[config.mk]
export PLATFORM = ihp-sg13g2
export DESIGN_NAME = div32_seq
export DESIGN_NICKNAME = d
export VERILOG_FILES = /design/src/rtl/div_pkg.sv /design/src/rtl/div_step.sv /design/src/rtl/div32_seq.sv
export SDC_FILE = /design/constraint.sdc
export NUM_CORES = 1
export LEC_CHECK = 0
export BUFFER_PORTS_ARGS = -buffer_cell sg13g2_buf_2
export CAP_MARGIN = 20
export CORE_MARGIN = 20
export CORE_UTILIZATION = 33
export CTS_BUF_LIST = sg13g2_buf_8 sg13g2_buf_16
export CTS_CLUSTER_DIAMETER = 80
export DETAILED_ROUTE_END_ITERATION = 10
export PLACE_DENSITY_LB_ADDON = 0.1
export SLEW_MARGIN = 25
export SYNTH_ARGS = -nofsm -noshare
export SYNTH_HDL_FRONTEND = slang
export SYNTH_SLANG_ARGS = --single-unit
[constraint.sdc]
create_clock -name clk -period 6.24 [get_ports clk]
set_input_delay 0.936 -clock clk [delete_from_list [all_inputs] [get_ports clk]]
set_output_delay 0.936 -clock clk [all_outputs]
set_load 0.01 [all_outputs]
[src/rtl/div_pkg.sv]
// Shared types and constants for the sequential radix-2 restoring divider.
package div_pkg;

  localparam int WIDTH_DEF = 32;
  localparam int MAX_W     = 64;

  // Quotient reported for a zero divisor; truncated to the instance width.
  localparam logic [MAX_W-1:0] DBZ_QUO = '1;

  typedef enum logic [1:0] {
    IDLE = 2'd0,
    CALC = 2'd1,
    DONE = 2'd2
  } state_t;

endpackage

[src/rtl/div_step.sv]
// One combinational restoring-division iteration on magnitudes.
module div_step
  import div_pkg::*;
#(
  parameter int WIDTH = WIDTH_DEF
) (
  input  logic [WIDTH-1:0] rem,
  input  logic [WIDTH-1:0] quo,
  input  logic [WIDTH-1:0] dvs,
  output logic [WIDTH-1:0] rem_next,
  output logic [WIDTH-1:0] quo_next
);

  logic        [WIDTH:0] shifted;
  logic signed [WIDTH:0] diff;

  // rem < dvs holds between steps, so bit WIDTH of the difference is its true sign.
  always_comb begin
    shifted  = {rem, quo[WIDTH-1]};
    diff     = signed'(shifted) - signed'({1'b0, dvs});
    rem_next = (diff < 0) ? shifted[WIDTH-1:0] : diff[WIDTH-1:0];
    quo_next = {quo[WIDTH-2:0], ~diff[WIDTH]};
  end

endmodule

[src/rtl/div32_seq.sv]
// Sequential signed/unsigned divider: one quotient bit per cycle, fixed latency.
module div32_seq
  import div_pkg::*;
#(
  parameter int WIDTH = WIDTH_DEF
) (
  input  logic             clk,
  input  logic             rst_n,
  input  logic             in_valid,
  output logic             in_ready,
  input  logic [WIDTH-1:0] dividend,
  input  logic [WIDTH-1:0] divisor,
  input  logic             is_signed,
  output logic             out_valid,
  input  logic             out_ready,
  output logic [WIDTH-1:0] quotient,
  output logic [WIDTH-1:0] remainder,
  output logic             div_by_zero
);

  localparam int               CNT_W = $clog2(WIDTH) + 1;
  localparam logic [CNT_W-1:0] LAST  = CNT_W'(WIDTH - 1);

  state_t           state, state_next;
  logic [CNT_W-1:0] cnt;
  logic [WIDTH-1:0] rem_r, quo_r, dvs_r;
  logic [WIDTH-1:0] rem_step, quo_step;
  logic             q_neg, r_neg, dbz_r;
  logic             accept;

  function automatic logic [WIDTH-1:0] mag(input logic signed [WIDTH-1:0] v, input logic en);
    return (en && (v < 0)) ? WIDTH'(-v) : WIDTH'(v);
  endfunction

  function automatic logic [WIDTH-1:0] apply_sign(input logic [WIDTH-1:0] v, input logic neg);
    return neg ? WIDTH'(-v) : v;
  endfunction

  div_step #(.WIDTH(WIDTH)) u_step (
    .rem      (rem_r),
    .quo      (quo_r),
    .dvs      (dvs_r),
    .rem_next (rem_step),
    .quo_next (quo_step)
  );

  always_comb begin
    state_next = state;
    in_ready   = 1'b0;
    out_valid  = 1'b0;
    accept     = 1'b0;
    case (state)
      IDLE: begin
        in_ready = 1'b1;
        if (in_valid) begin
          accept     = 1'b1;
          state_next = (divisor == '0) ? DONE : CALC;
        end
      end
      CALC: begin
        if (cnt == LAST) state_next = DONE;
      end
      DONE: begin
        out_valid = 1'b1;
        if (out_ready) state_next = IDLE;
      end
      default: state_next = IDLE;
    endcase
  end

  always_ff @(posedge clk or negedge rst_n) begin
    if (!rst_n) begin
      state <= IDLE;
      cnt   <= '0;
      rem_r <= '0;
      quo_r <= '0;
      dvs_r <= '0;
      q_neg <= 1'b0;
      r_neg <= 1'b0;
      dbz_r <= 1'b0;
    end else begin
      state <= state_next;
      case (state)
        IDLE: begin
          if (accept) begin
            cnt <= '0;
            if (divisor == '0) begin
              quo_r <= WIDTH'(DBZ_QUO);
              rem_r <= dividend;
              q_neg <= 1'b0;
              r_neg <= 1'b0;
              dbz_r <= 1'b1;
            end else begin
              quo_r <= mag(dividend, is_signed);
              rem_r <= '0;
              dvs_r <= mag(divisor, is_signed);
              q_neg <= is_signed & (dividend[WIDTH-1] ^ divisor[WIDTH-1]);
              r_neg <= is_signed & dividend[WIDTH-1];
              dbz_r <= 1'b0;
            end
          end
        end
        CALC: begin
          cnt <= cnt + 1'b1;
          // Signs are folded into the final step so DONE presents finished results.
          if (cnt == LAST) begin
            quo_r <= apply_sign(quo_step, q_neg);
            rem_r <= apply_sign(rem_step, r_neg);
          end else begin
            quo_r <= quo_step;
            rem_r <= rem_step;
          end
        end
        default: ;
      endcase
    end
  end

  assign quotient    = quo_r;
  assign remainder   = rem_r;
  assign div_by_zero = dbz_r;

endmodule

Word-level counts from Yosys, hierarchy flattened
Index checks and enable logic that the tools add are counted.
Cells by class
  multiplexer cells: 27
  order comparisons: 3
  $add $sub $neg: 6
  reductions and logical operators: 9
  bitwise logic cells: 5
  eq/ne operators: 7
Operators by type and width (count)
  $mux W32: 11
  $neg A32 Y32: 4
  $pmux W32 S2: 2
  $lt A32 B1 Y1 const B: 2
  $lt A33 B1 Y1 const B: 1
  $sub A33 B33 Y33: 1
  $logic_not A32 Y1: 1
  $pmux W6 S2: 1
  $mux W2: 4
  $ne A2 B2 Y1 const B: 4
  $mux W1: 7
  $add A6 B1 Y6 const B: 1
  $eq A6 B5 Y1 const B: 1
  $mux W6: 1
  $pmux W2 S3: 1
  $reduce_and A3 Y1: 2
  $reduce_and A2 Y1: 2
  $and A1 B1 Y1: 2
  $eq A2 B1 Y1 const B: 1
  $eq A2 B2 Y1 const B: 1
  $logic_and A1 B1 Y1: 2
  $logic_not A2 Y1: 1
  $not A1 Y1: 2
  $reduce_bool A2 Y1: 1
  $xor A1 B1 Y1: 1
Storage, ports and cells
  logic and storage cells: 65
  register bits after elaboration: 107
  input bits: 69

Depth between registers and ports, before layout
Gate-level depths: netlist (run 1).
  word-level depth: 7
  gate-level depth with buffers: 23
  depth with buffers taken out: 14

By module
A second synthesis (run 1) with hierarchy kept.
Second synthesis, totals
  cell total of the unflattened synthesis: 1783
  area total of the unflattened synthesis: 22057.5 µm²
Modules (own cells, without submodules)
  div32_seq: times used 1, cells each 903, area each 13316.3 µm², seq. area each 5241.8 µm²
  div_step: times used 1, cells each 880, area each 8741.2 µm², seq. area each 0.0 µm²

Least setup slack after synthesis (run 1)
OpenSTA, ideal clock, no wires.
  path type: input port to flip-flop
  start: input divisor[1]
  end: register rem_r[19], in the netlist remainder[19]
  arrival: 3.086 ns
  cell stages on the path: 20
  library setup time: 0.128 ns
  data required time: 6.112 ns
  setup slack: 3.026 ns
  path through: buf_4 -> nor4_2 -> and4_1 -> buf_2 -> nand4_1 -> nor4_2 -> nand4_1 -> buf_4 -> nor4_2 -> nand3_1 -> nor2_2 -> nand3_1 -> buf_4 -> or2_1 -> buf_8 -> nor2_2 -> buf_8 -> buf_16 -> a221oi_1 -> o21ai_1
On the way
  cells in the longest elaborated chain, start to end: 4
Ends and longest elaborated chain
  start: declaration: line div32_seq.sv:12  | input logic [WIDTH-1:0] divisor,
  $logic_not A32 Y1: line div32_seq.sv:87  | if (divisor == '0) begin
  $mux W32: line div32_seq.sv:87
  $mux W32: line div32_seq.sv:85  | if (accept) begin
  $pmux W32 S2: line div32_seq.sv:83  | case (state)
  end signal: assignment: line div32_seq.sv:89  | rem_r <= dividend;
  end signal: assignment: line div32_seq.sv:108  | rem_r <= apply_sign(rem_step, r_neg);
  end signal: assignment: line div32_seq.sv:111  | rem_r <= rem_step;
  end: declaration: line div32_seq.sv:26  | logic [WIDTH-1:0] rem_r, quo_r, dvs_r;
No other way between the ends. The select of a mux whose other input is x is not followed.
A chain may end at the register's enable or synchronous reset.

Worst setup path in the final report (run 1)
  start: input divisor[1]
  end: register dvs_r[0]
On the way
  cells in the longest elaborated chain, start to end: 3
  elaborated cells on any way between the ends: 6
Ends and longest elaborated chain
  $lt A32 B1 Y1 / $logic_not A32 Y1 (equally long branches): line div32_seq.sv:32, div32_seq.sv:87
  $logic_and A1 B1 Y1 / $not A1 Y1 (equally long branches)
  $mux W32 / $reduce_and A3 Y1 (equally long branches)
  end signal: assignment: line div32_seq.sv:96  | dvs_r <= mag(divisor, is_signed);
  end: declaration: line div32_seq.sv:26
Several ways; a longest one is shown, not always the timed one.

==> results.rst, run 1 <==
.. list-table::
   :header-rows: 1

   * - Metric
     - Value
   * - Placed cells
     - 1663
   * - Endpoint required time on the critical path
     - 6.43 ns
   * - Final wirelength
     - 55300 um
   * - Reg2reg path depth
     - 17
   * - Number of placed I/O pins
     - 136
   * - Metal2 WL
     - 29400 um
   * - Post-Syn Area
     - 20600 um2
   * - Startpoint class of the critical path
     - input pin
   * - Fin. max-slew vios
     - 0
   * - Worst hold path type
     - flip-flop to flip-flop
   * - Detailed-router iteration count before antenna repair
     - 5
   * - Final setup skew
     - 0.00438 ns
   * - Slew HR
     - 78.6%
   * - CP endpoint kind
     - flip-flop
   * - TritonCTS clock tree
     - done
   * - Wire length on Metal3
     - 24800 um
   * - Measured slew at the worst slew-check pin
     - 0.536 ns
   * - Setup slack of the most critical reg-to-reg path
     - 2.36 ns
   * - Crit path buf inv count
     - 5
   * - Failing checks
     - max-fanout violations
   * - Final critical-path required period
     - 3.89 ns
   * - Final hold violation count
     - 0
   * - Worst flop-to-flop path endpoint
     - remainder[29]
   * - Horizontal die dimension
     - 290 um
   * - Uppermost signal routing layer after detailed routing
     - Metal5
   * - Crit path largest cell delay
     - 0.32 ns
   * - Number of well taps
     - 0
   * - Number of buffer cells added on primary ports
     - 135
   * - Last weighted congestion value of the routability-driven placer
     - 0.521
   * - Result of the run
     - finished with violations
   * - CTS clk-pin slew, worst paths
     - 0.03 ns
   * - Final cycle utilization of the critical path
     - 62.3%
   * - Critical-path maximum fanout
     - 8
   * - Die boundary height
     - 290 um
   * - Number of placement rows
     - 65
   * - Final setup fails
     - 0
   * - Layout-stage area growth over the synthesis result
     - 3.12%
   * - Yosys warning total
     - 1
   * - Worst r2r src
     - quotient[31]
   * - Arrival @ worst endpoint
     - 4.08 ns
   * - H-Tree Level Count
     - 4
   * - Vias in the first global route
     - 11290
   * - Antenna diode count
     - 0
   * - Total DRC errors in the routed layout
     - 0
   * - Area share of the largest cell type after synthesis
     - 25.5%
   * - Worst min-delay path startpoint
     - div_by_zero
   * - Count of distinct cell types in the synthesized netlist
     - 37
   * - CP max stage cell
     - sg13g2_nand4_1
   * - FILL cells
     - 4206
   * - Number of nets in the synthesized netlist
     - 1705
   * - Full die area
     - 83900 um2
   * - Largest cells by area after synthesis
     - sg13g2_dfrbpq_1, sg13g2_xnor2_1, sg13g2_o21ai_1
   * - Category of cells accounting for the largest share of critical-path delay
     - simple AND/OR/NAND/NOR gates
   * - End point of the most critical hold path
     - div_by_zero
   * - Remaining global-route overflow
     - 0
   * - Max-fanout violation count
     - 1
   * - Number of violations of the max-capacitance limit
     - 0
   * - Synth Flop Type
     - sg13g2_dfrbpq_1
   * - Hold Path Stages
     - 2
   * - Antenna viol nets, final
     - 0
   * - Clock latency reported for the late side of the worst-skew pair
     - 0.31 ns
   * - Total track usage
     - 8.52%
   * - Critical path start-end classification
     - input pin to flip-flop
   * - Number of nets in the finished design
     - 1751
   * - Cell repeated most along the worst path
     - sg13g2_buf_1
   * - Number of buffers inserted for hold repair after clock tree synthesis
     - 0
   * - Total clock sinks
     - 107
   * - Setup tns final
     - 0 ns
   * - Number of buffers added by the clock tree synthesis step
     - 17
   * - Area of the core region
     - 61200 um2
   * - Post-CTS Setup Bufs
     - 0
   * - Detail-routed net length per standard cell
     - 32.8 um
   * - Library cell occupying the most area in the post-synthesis netlist
     - sg13g2_dfrbpq_1
   * - Starting utilization of the core area
     - 33.6%
   * - Part of the Yosys area used for sequential elements
     - 25.5%
   * - Largest net degree at the start of global routing
     - 17
   * - Metal4 Wirelength
     - 1170 um
   * - Largest buffer count on any clock path
     - 2
   * - Count of vias placed by the detailed router
     - 11174
   * - Detailed-placement wirelength estimate
     - 45700 um
   * - Initial antenna violation count
     - 0
   * - Mean Syn Cell Area
     - 12.6 um2
   * - Fraction of final layout cells sized beyond drive strength 1
     - 10.5%
   * - Iteration-0 DRC Markers
     - 599
   * - Root buf cell
     - sg13g2_buf_8
   * - Cell chain of the critical path
     - buf_2, nor4_2, and4_1, nand4_1, nor4_2, nand4_1, nor4_2, nand3_1, nor2_2, nand3_1, nor2_2, nor2_2, buf_1, buf_1, buf_1, buf_1, mux2_1
   * - Synth Register Bits
     - 107
   * - Maximum clock frequency
     - 257 MHz
   * - Setup repair after global routing missed its margin
     - false
   * - Synthesized instance count
     - 1636
   * - Global-route wire length before repair
     - 83100 um
   * - Number of vias per cell
     - 6.63
   * - Final Non-Filler Cells
     - 1685
   * - Gates resized, CTS repair
     - 0
worst max path at each step:
stage / to / slack (ns) / startpoint / cells past startpoint
floorplan: remainder[19] / 3.03 / divisor[1] / 20
global placement: dvs_r[0] / 2.04 / divisor[0] / 17
detailed placement: dvs_r[0] / 1.93 / divisor[0] / 17
CTS: dvs_r[0] / 2.27 / divisor[0] / 17
global route: remainder[27] / 1.90 / quotient[31] / 17
finish: dvs_r[0] / 2.35 / divisor[1] / 17
Yosys cell counts, drive strengths merged, types with 10 or more instances:
cell    count
nor2b      41
a221oi     58
and3       13
xor2       52
buf       220
or4        13
nand2     143
nor4       32
a22oi      32
nand4      33
dfrbpq    107
nand3      51
nor2      158
mux2       10
a21o       31
and2       24
and4       15
nor3       60
o21ai     133
nand3b     15
xnor2     124
inv        80
a21oi     124
or2        15
nand2b     44
worst reg2reg max path: cells and delay by family (launching register included):
kind,cells,stage delay [ns]
and+or+nand+nor,10,2.20
AOI/OAI and AO/OA,4,0.68
buffers and inverters,3,0.57
DFF,1,0.30
flip-flops by register name, summed over array words and instances (netlist names):
name         cells
remainder       32
state            2
q_neg            1
dvs_r           32
cnt              6
quotient        32
r_neg            1
div_by_zero      1
metrics by stage:
stage	hold WS (ns)	setup WS, ns	instance area (um2)	utilization (%)
after floorplan	0.271	3.03	20600	-
after global placement	0.284	2.04	20400	33.4
after detailed placement	0.277	1.93	20400	33.4
after CTS	0.293	2.27	21200	34.6
after global routing	0.306	1.90	21200	34.6
final	0.297	2.35	21200	34.6
layout make-up:
type | instances | area, um2 | area share, %
Multi-Input combinational cell | 1229 | 12700 | 59.9
Sequential cell | 107 | 5240 | 24.7
Timing Repair Buffer | 247 | 2040 | 9.61
Clock buffer | 17 | 749 | 3.53
Inverter | 80 | 439 | 2.07
Clock inverter | 5 | 27.2 | 0.128
cell families (layout without fill, tap and decap cells):
logic type	Yosys count	after routing	synth area share, %
AO/OA/AOI/OAI	378	378	19.1
XOR/XNOR	176	176	12.4
buffers and inverters	300	349	12.7
flip-flops	107	107	25.5
multiplexers	10	10	0.883
AND/OR/NAND/NOR	665	665	29.4
routing by layer:
layer	vias up	global-route usage, %
Metal5	-	0
Metal4	6	0.0967
Metal3	219	13.7
Metal2	5230	21.0
Metal1	5719	-
placed cells by master, fill, tap and decap left out, drive strengths merged:
cell type / count
nand2: 143
nor3: 60
nor4: 32
a21o: 31
xnor2: 124
dfrbpq: 107
or3: 8
nand3b: 15
xor2: 52
and2: 24
and3: 13
and4: 15
a22oi: 32
or4: 13
a21oi: 124
mux2: 10
nand4: 33
nor2: 158
nand2b: 44
or2: 15
buf: 264
nand3: 51
nor2b: 41
a221oi: 58
inv: 85
o21ai: 133
Power of run 1 is left out: the tool's default activity adds up to more than one toggle a clock period on the data nets, which glitch-free logic cannot reach.
==> run 2: changes to the inputs <==
Settings changed: ABC_AREA set to 1.
Clock period 6.24 ns to 3.5 ns, I/O delays scaled along.
==> run 2 against run 1 <==
  * The flow finishes with violations (max-fanout violations, negative setup slack)
  * Hold slack lost 0.0079 ns
  * Critical path depth grew 30
  * Worst setup slack lost 3.0 ns
  * Critical path type is now flip-flop to flip-flop
==> results.rst, run 2 <==
.. list-table::
   :header-rows: 1

   * - Metric
     - Value
   * - Worst vdd ir
     - 0.0145 V
   * - Area of the core region
     - 47500 um2 (-22%)
   * - Maximum clock frequency
     - 238 MHz
   * - Iteration-0 DRC Markers
     - 621 (+3.7%)
   * - Total DRC errors in the routed layout
     - 0 (unchanged)
   * - Final critical-path required period
     - 4.20 ns
   * - Number of nets in the synthesized netlist
     - 1445 (-15%)
   * - Synthesized instance count
     - 1376 (-16%)
   * - Synth Flop Type
     - sg13g2_dfrbpq_1
   * - Number of buffers added by the clock tree synthesis step
     - 17 (unchanged)
   * - Count of distinct cell types in the synthesized netlist
     - 33 (-11%)
   * - Endpoint required time on the critical path
     - 3.68 ns (-2.75 ns)
   * - Critical path start-end classification
     - flip-flop to flip-flop
   * - Global-route wire length before repair
     - 78500 um (-5.6%)
   * - Root buf cell
     - sg13g2_buf_8
   * - Share of total power in combinational logic
     - 63.4%
   * - Number of violations of the max-capacitance limit
     - 0 (unchanged)
   * - Antenna diode count
     - 0 (unchanged)
   * - Last weighted congestion value of the routability-driven placer
     - 0.508 (-2.6%)
   * - Detailed-placement wirelength estimate
     - 35900 um (-21%)
   * - Number of buffer cells added on primary ports
     - 135 (unchanged)
   * - Worst hold path type
     - flip-flop to flip-flop
   * - Setup tns final
     - -24.88 ns (-24.88 ns)
   * - Number of buffers inserted for hold repair after clock tree synthesis
     - 0 (unchanged)
   * - CP endpoint kind
     - flip-flop
   * - Worst Setup Slack post-DPL
     - -0.660 ns (-2.59 ns)
   * - Final critical-path setup slack
     - -0.695 ns (-3.05 ns)
   * - Post-placement cell area
     - 19800 um2 (-3.3%)
   * - Fin area
     - 24500 um2 (+15%)
   * - Critical-path maximum fanout
     - 5 (-3)
   * - LEAKAGE
     - 1560 nW
   * - Number of nets in the finished design
     - 2280 (+30%)
   * - Count of vias placed by the detailed router
     - 11916 (+6.6%)
   * - H-Tree Level Count
     - 4 (unchanged)
   * - Starting utilization of the core area
     - 33.8% (+0.22 points)
   * - Internal power of the cells
     - 6.36 mW
   * - Fin. max-slew vios
     - 0 (unchanged)
   * - Switching share of power
     - 41.3%
   * - Most common cell after layout, fill and taps aside
     - sg13g2_buf_1
   * - Measured slew at the worst slew-check pin
     - 0.550 ns (+0.0141 ns)
   * - Total clock sinks
     - 107 (unchanged)
   * - Final wirelength
     - 50300 um (-9.0%)
   * - Largest buffer count on any clock path
     - 2 (unchanged)
   * - Arrival @ worst endpoint
     - 4.38 ns (+0.30 ns)
   * - Failing checks
     - max-fanout violations, negative setup slack
   * - Leading cell types in the layout, fill and taps excluded
     - sg13g2_buf_1, sg13g2_inv_1, sg13g2_buf_2
   * - CP max stage cell
     - sg13g2_nand4_1
   * - Startpoint class of the critical path
     - flip-flop
   * - Part of the Yosys area used for sequential elements
     - 32.7% (+7.2 points)
   * - Detailed-router iteration count before antenna repair
     - 4 (-1)
   * - Number of placed I/O pins
     - 136 (unchanged)
   * - Final hold violation count
     - 0 (unchanged)
   * - Remaining global-route overflow
     - 0 (unchanged)
   * - Vias in the first global route
     - 12206 (+8.1%)
   * - Slew HR
     - 78.1% (-0.56 points)
   * - TritonCTS clock tree
     - done
   * - Total track usage
     - 9.80% (+1.3 points)
   * - Setup slack of the most critical reg-to-reg path
     - -0.70 ns (-3.06 ns)
   * - Horizontal die dimension
     - 261 um (-10%)
   * - Number of well taps
     - 0 (unchanged)
   * - Result of the run
     - finished with violations
   * - Initial antenna violation count
     - 1 (+1)
   * - Max-fanout violation count
     - 1 (unchanged)
   * - FILL cells
     - 2981 (-29%)
   * - Top-count cell post-synth
     - sg13g2_nand2_1
   * - Layout-stage area growth over the synthesis result
     - 52.4%
   * - Synth Register Bits
     - 107 (unchanged)
   * - Tot Pwr
     - 10.8 mW
   * - Final setup skew
     - 0.00494 ns (+0.000558 ns)
   * - Number of placement rows
     - 57 (-12%)
   * - Largest cells by area after synthesis
     - sg13g2_dfrbpq_1, sg13g2_nand2_1, sg13g2_a21oi_1
   * - Post-Syn Area
     - 16000 um2 (-22%)
   * - CTS clk-pin slew, worst paths
     - 0.03 ns (about the same)
   * - Cell repeated most along the worst path
     - sg13g2_nand2_2
   * - Final setup fails
     - 98 (+98)
   * - Relative contribution of the clock network to total power
     - 10.3%
   * - Die boundary height
     - 261 um (-10%)
   * - Detail-routed net length per standard cell
     - 22.6 um (-31%)
   * - Setup repair after global routing missed its margin
     - true
   * - Library cell occupying the most area in the post-synthesis netlist
     - sg13g2_dfrbpq_1
   * - Crit path largest cell delay
     - 0.19 ns (-0.13 ns)
   * - Final cycle utilization of the critical path
     - 120%
   * - Mean Syn Cell Area
     - 11.7 um2 (-7.2%)
   * - Antenna viol nets, final
     - 0 (unchanged)
   * - Power spent charging and discharging nets
     - 4.47 mW
   * - Number of vias per cell
     - 5.36 (-19%)
   * - Clock latency reported for the late side of the worst-skew pair
     - 0.31 ns (about the same)
   * - Commonest cells in the synthesized netlist
     - sg13g2_nand2_1, sg13g2_inv_1, sg13g2_a21oi_1
   * - Area share of the largest cell type after synthesis
     - 32.7% (+7.2 points)
   * - Total power divided by cell area
     - 443 nW/um2
   * - Yosys warning total
     - 1 (unchanged)
   * - Full die area
     - 67900 um2 (-19%)
   * - Register share of total power
     - 26.3%
   * - Fraction of final layout cells sized beyond drive strength 1
     - 18.2% (+7.7 points)
   * - Largest net degree at the start of global routing
     - 17 (unchanged)
-- run 2: final timing paths --
kind,startpoint,depth (start not counted),to
setup / recovery,dvs_r[1],47,remainder[20]
hold reg to reg,cnt[2],2,cnt[2]
setup reg to reg,dvs_r[1],47,remainder[20]
hold / removal,cnt[2],2,cnt[2]
max in group asynchronous,rst_n,4,dvs_r[3]
min in group asynchronous,rst_n,1,quotient[27]
-- run 2: area by class of cell --
type                    count  area [um2]  share of cell area [%]
inverters                 187        1070                    4.39
clock inverters            15        81.6                   0.334
multi-input cells        1025        9860                    40.3
clock buffers              17         749                    3.06
flip-flops and latches    107        5250                    21.5
repair buffers            873        7440                    30.4
-- run 2: what timing repair did --
action                     in CTS  in global routing
pin swaps                      52                 90
setup endpoints to repair     101                101
setup buffers                 480                 50
gates resized for setup        91                121
-- run 2: kinds of logic after synthesis --
logic type	count (synthesis)	share of synthesized area, %
multiplexers	1	0.113
AO/OA/AOI/OAI	377	22.3
buffers and inverters	244	9.17
XOR/XNOR	64	5.79
AND/OR/NAND/NOR	583	30.0
flip-flops	107	32.7
-- run 2: power by group through the flow --
stage	Combinational [mW]	Sequential [mW]	Clock, mW
3_3_place_gp	5.20	2.86	0
4_1_cts	6.43	2.85	1.13
5_1_grt	7.64	2.92	1.18
2_1_floorplan	3.11	2.83	0
3_5_place_dp	5.22	2.85	0
6_report	6.87	2.84	1.11
-- run 2: critical path: cells and delay by family, from the launching register on --
family / cells / cell delay [ns]
simple gates: 36 / 2.91
xor+xnor: 1 / 0.09
buf+inv: 7 / 0.59
flops: 1 / 0.17
compound gates: 3 / 0.27
-- run 2: metrics by stage --
| stage | hold WS (ns) | utilization [%] | cells |
|---|---|---|---|
| final | 0.289 | 51.5 | 2224 |
| after global placement | 0.277 | 41.6 | 1814 |
| after global routing | 0.304 | 51.5 | 2224 |
| after CTS | 0.290 | 50.8 | 2272 |
| after floorplan | 0.261 | - | 1376 |
| after detailed placement | 0.281 | 41.6 | 1814 |
-- run 2: routing by layer --
layer | routed length [um] | share of wire (%) | vias up | track usage (%)
Metal3 | 22700 | 45 | 289 | 15.9
Metal4 | 1970 | 3.9 | 0 | 0.684
Metal2 | 25700 | 51 | 5330 | 23.5
Metal1 | - | - | 6297 | -
Metal5 | 0 | 0 | - | 0
No activity file was read; power rests on OpenSTA's default activity.
==> run 3: changes to the inputs <==
Settings changed: SKIP_LAST_GASP set to 1.
==> run 3 against run 2 <==
  * The flow still finishes with violations (max-fanout violations, negative setup slack)
  * Sequential share of layout area grew 0.064 points
  * Sequential cell count is the same
  * Hold slack is essentially flat
  * Combinational power shrank 0.7%
  * Count of clock-buffer cells in the layout is the same
  * Fmax grew 1.2%
  * Critical path depth grew 3
  * Final cell count shrank 0.13%
  * Utilization shrank 0.15 points
  * Via count shrank 0.61%
  * Power shrank 0.43%
  * Wire length shrank 0.17%
  * Largest cell class unchanged
==> results.rst, run 3 (synthesized netlist as in run 2, its figures left out) <==
.. list-table::
   :header-rows: 1

   * - Metric
     - Value
   * - CTS clk-pin slew, worst paths
     - 0.03 ns (about the same)
   * - CP max stage cell
     - sg13g2_dfrbpq_1
   * - TritonCTS clock tree
     - done
   * - Cell repeated most along the worst path
     - sg13g2_buf_1
   * - Detail-routed net length per standard cell
     - 22.6 um (about the same)
   * - Horizontal die dimension
     - 261 um (unchanged)
   * - Setup slack of the most critical reg-to-reg path
     - -0.64 ns (+0.05 ns)
   * - Slew HR
     - 78.4% (+0.32 points)
   * - Total DRC errors in the routed layout
     - 0 (unchanged)
   * - Global-route wire length before repair
     - 78400 um (about the same)
   * - Maximum clock frequency
     - 241 MHz (+1.2%)
   * - Final critical-path required period
     - 4.14 ns (-0.0518 ns)
   * - Result of the run
     - finished with violations
   * - Final wirelength
     - 50300 um (-0.17%)
   * - Max-fanout violation count
     - 1 (unchanged)
   * - Number of placement rows
     - 57 (unchanged)
   * - H-Tree Level Count
     - 4 (unchanged)
   * - Failing checks
     - max-fanout violations, negative setup slack
   * - Setup repair after global routing missed its margin
     - true
   * - Final hold violation count
     - 0 (unchanged)
   * - Iteration-0 DRC Markers
     - 579 (-6.8%)
   * - Reg2reg path depth
     - 50 (+6.4%)
   * - Worst Setup Slack post-DPL
     - -0.660 ns (unchanged)
   * - Number of nets in the finished design
     - 2277 (-0.13%)
   * - Number of vias per cell
     - 5.33 (-0.48%)
   * - Fraction of final layout cells sized beyond drive strength 1
     - 17.6% (-0.52 points)
   * - Final cycle utilization of the critical path
     - 118% (-1.5 points)
   * - Wire length on Metal3
     - 22600 um (-0.39%)
   * - Critical-path maximum fanout
     - 4 (-1)
   * - Worst flop-to-flop path endpoint
     - remainder[20]
   * - FILL cells
     - 2984 (+0.10%)
   * - Number of buffers inserted for hold repair after clock tree synthesis
     - 0 (unchanged)
   * - Count of vias placed by the detailed router
     - 11843 (-0.61%)
   * - Largest net degree at the start of global routing
     - 17 (unchanged)
   * - CP endpoint kind
     - flip-flop
   * - Final critical-path setup slack
     - -0.644 ns (+0.0518 ns)
   * - Number of placed I/O pins
     - 136 (unchanged)
   * - Startpoint class of the critical path
     - flip-flop
   * - Area of the core region
     - 47500 um2 (unchanged)
   * - Critical path start-end classification
     - flip-flop to flip-flop
   * - Number of violations of the max-capacitance limit
     - 0 (unchanged)
   * - Layout-stage area growth over the synthesis result
     - 52.0%
   * - Total clock sinks
     - 107 (unchanged)
   * - Starting utilization of the core area
     - 33.8% (unchanged)
   * - Number of well taps
     - 0 (unchanged)
   * - Initial antenna violation count
     - 1 (unchanged)
   * - Clock latency reported for the late side of the worst-skew pair
     - 0.31 ns (about the same)
   * - Fin area
     - 24400 um2 (-0.30%)
   * - Root buf cell
     - sg13g2_buf_8
   * - Setup tns final
     - -21.88 ns (+3.00 ns)
   * - Worst hold path type
     - flip-flop to flip-flop
   * - Number of buffers added by the clock tree synthesis step
     - 17 (unchanged)
   * - Crit path largest cell delay
     - 0.18 ns (about the same)
   * - Worst r2r src
     - dvs_r[1]
   * - Measured slew at the worst slew-check pin
     - 0.542 ns (-0.00792 ns)
   * - Detailed-router iteration count before antenna repair
     - 4 (unchanged)
   * - Number of buffer cells added on primary ports
     - 135 (unchanged)
   * - Metal2 WL
     - 25600 um (-0.43%)
   * - Final setup skew
     - 0.00458 ns (-0.000360 ns)
   * - Most common cell after layout, fill and taps aside
     - sg13g2_buf_1
   * - Detailed-placement wirelength estimate
     - 35900 um (unchanged)
   * - Antenna diode count
     - 0 (unchanged)
   * - End point of the most critical hold path
     - cnt[2]
   * - Antenna viol nets, final
     - 0 (unchanged)
   * - Endpoint required time on the critical path
     - 3.68 ns (about the same)
   * - Worst min-delay path startpoint
     - cnt[2]
   * - Worst vdd ir
     - 0.0144 V (-0.74%)
   * - Share of the core filled with cells in the final layout
     - 51.4% (-0.15 points)
   * - Total power divided by cell area
     - 442 nW/um2 (-0.13%)
   * - LEAKAGE
     - 1560 nW (+0.15%)
   * - Last weighted congestion value of the routability-driven placer
     - 0.508 (unchanged)
   * - Post-placement cell area
     - 19800 um2 (unchanged)
   * - Full die area
     - 67900 um2 (unchanged)
   * - Metal4 Wirelength
     - 2080 um (+5.9%)
   * - Vias in the first global route
     - 12211 (+0.041%)
   * - Largest buffer count on any clock path
     - 2 (unchanged)
   * - Fin. max-slew vios
     - 0 (unchanged)
   * - Hold Path Stages
     - 2 (unchanged)
   * - Tot Pwr
     - 10.8 mW (-0.43%)
   * - Die boundary height
     - 261 um (unchanged)
   * - Final setup fails
     - 98 (unchanged)
   * - Total track usage
     - 9.80% (unchanged)
   * - Arrival @ worst endpoint
     - 4.33 ns (-0.05 ns)
   * - Remaining global-route overflow
     - 0 (unchanged)
   * - Leading cell types in the layout, fill and taps excluded
     - sg13g2_buf_1, sg13g2_inv_1, sg13g2_nand2_1
## run 3: changes by cell type in the layout (fill, tap and decap cells not counted)
cell / previous run / this run
sg13g2_buf_2: 168 / 166
sg13g2_buf_8: 29 / 28
sg13g2_inv_1: 183 / 184
sg13g2_inv_2: 15 / 14
sg13g2_nand2_1: 165 / 170
sg13g2_nand2_2: 73 / 68
sg13g2_nor2_1: 124 / 127
sg13g2_nor2_2: 38 / 35
## run 3: worst max-delay path, delay by kind of cell, from the launching register on
kind | cells | cell delay [ns]
and+or+nand+nor | 10 | 0.99
xor gates and xnor gates | 1 | 0.09
AOI/OAI and AO/OA | 5 | 0.41
buffers and inverters | 34 | 2.35
DFF | 1 | 0.18
## run 3: metal layers
metal | share of wire [%] | global-route usage, % | vias to the layer above
Metal3 | 45 | 15.9 | 286
Metal4 | 4.1 | 0.684 | 0
Metal2 | 51 | 23.5 | 5270
Metal1 | - | - | 6287
Metal5 | 0 | 0 | -
## run 3: through the flow
| step | hold WS [ns] | cells |
|---|---|---|
| finish | 0.289 | 2221 |
| global route | 0.304 | 2221 |
| CTS | 0.290 | 2272 |
| detailed placement | 0.281 | 1814 |
| global placement | 0.277 | 1814 |
| floorplan | 0.261 | 1376 |
## run 3: worst max-delay path by stage
stage	start	endpoint	slack (ns)
final	dvs_r[1]	remainder[20]	-0.64
after global routing	dvs_r[1]	remainder[22]	-1.00
after CTS	dvs_r[0]	quotient[31]	-0.43
after detailed placement	divisor[0]	quotient[31]	-0.66
after global placement	divisor[0]	quotient[31]	-0.70
after floorplan	quotient[31]	quotient[31]	-0.17
## run 3: area by class of cell
class | instances | area, um2 | area share (%)
clock buffer | 17 | 749 | 3.07
clock inverter | 15 | 81.6 | 0.335
inverter | 187 | 1070 | 4.40
multi-input combinational | 1025 | 9840 | 40.3
sequential | 107 | 5250 | 21.5
timing repair buffer | 870 | 7400 | 30.3
## run 3: timing repair
action,4_1_cts,5_1_grt
setup buffers,480,53
gates resized for setup,85,112
gates cloned,0,0
setup endpoints to repair,101,101
pin swaps,52,90
## run 3: report_power, final
group / internal [mW] / switching, mW / total, mW
combinational: 3.13 / 3.70 / 6.82
sequential: 2.51 / 0.329 / 2.84
clock: 0.699 / 0.413 / 1.11
total: 6.34 / 4.44 / 10.8
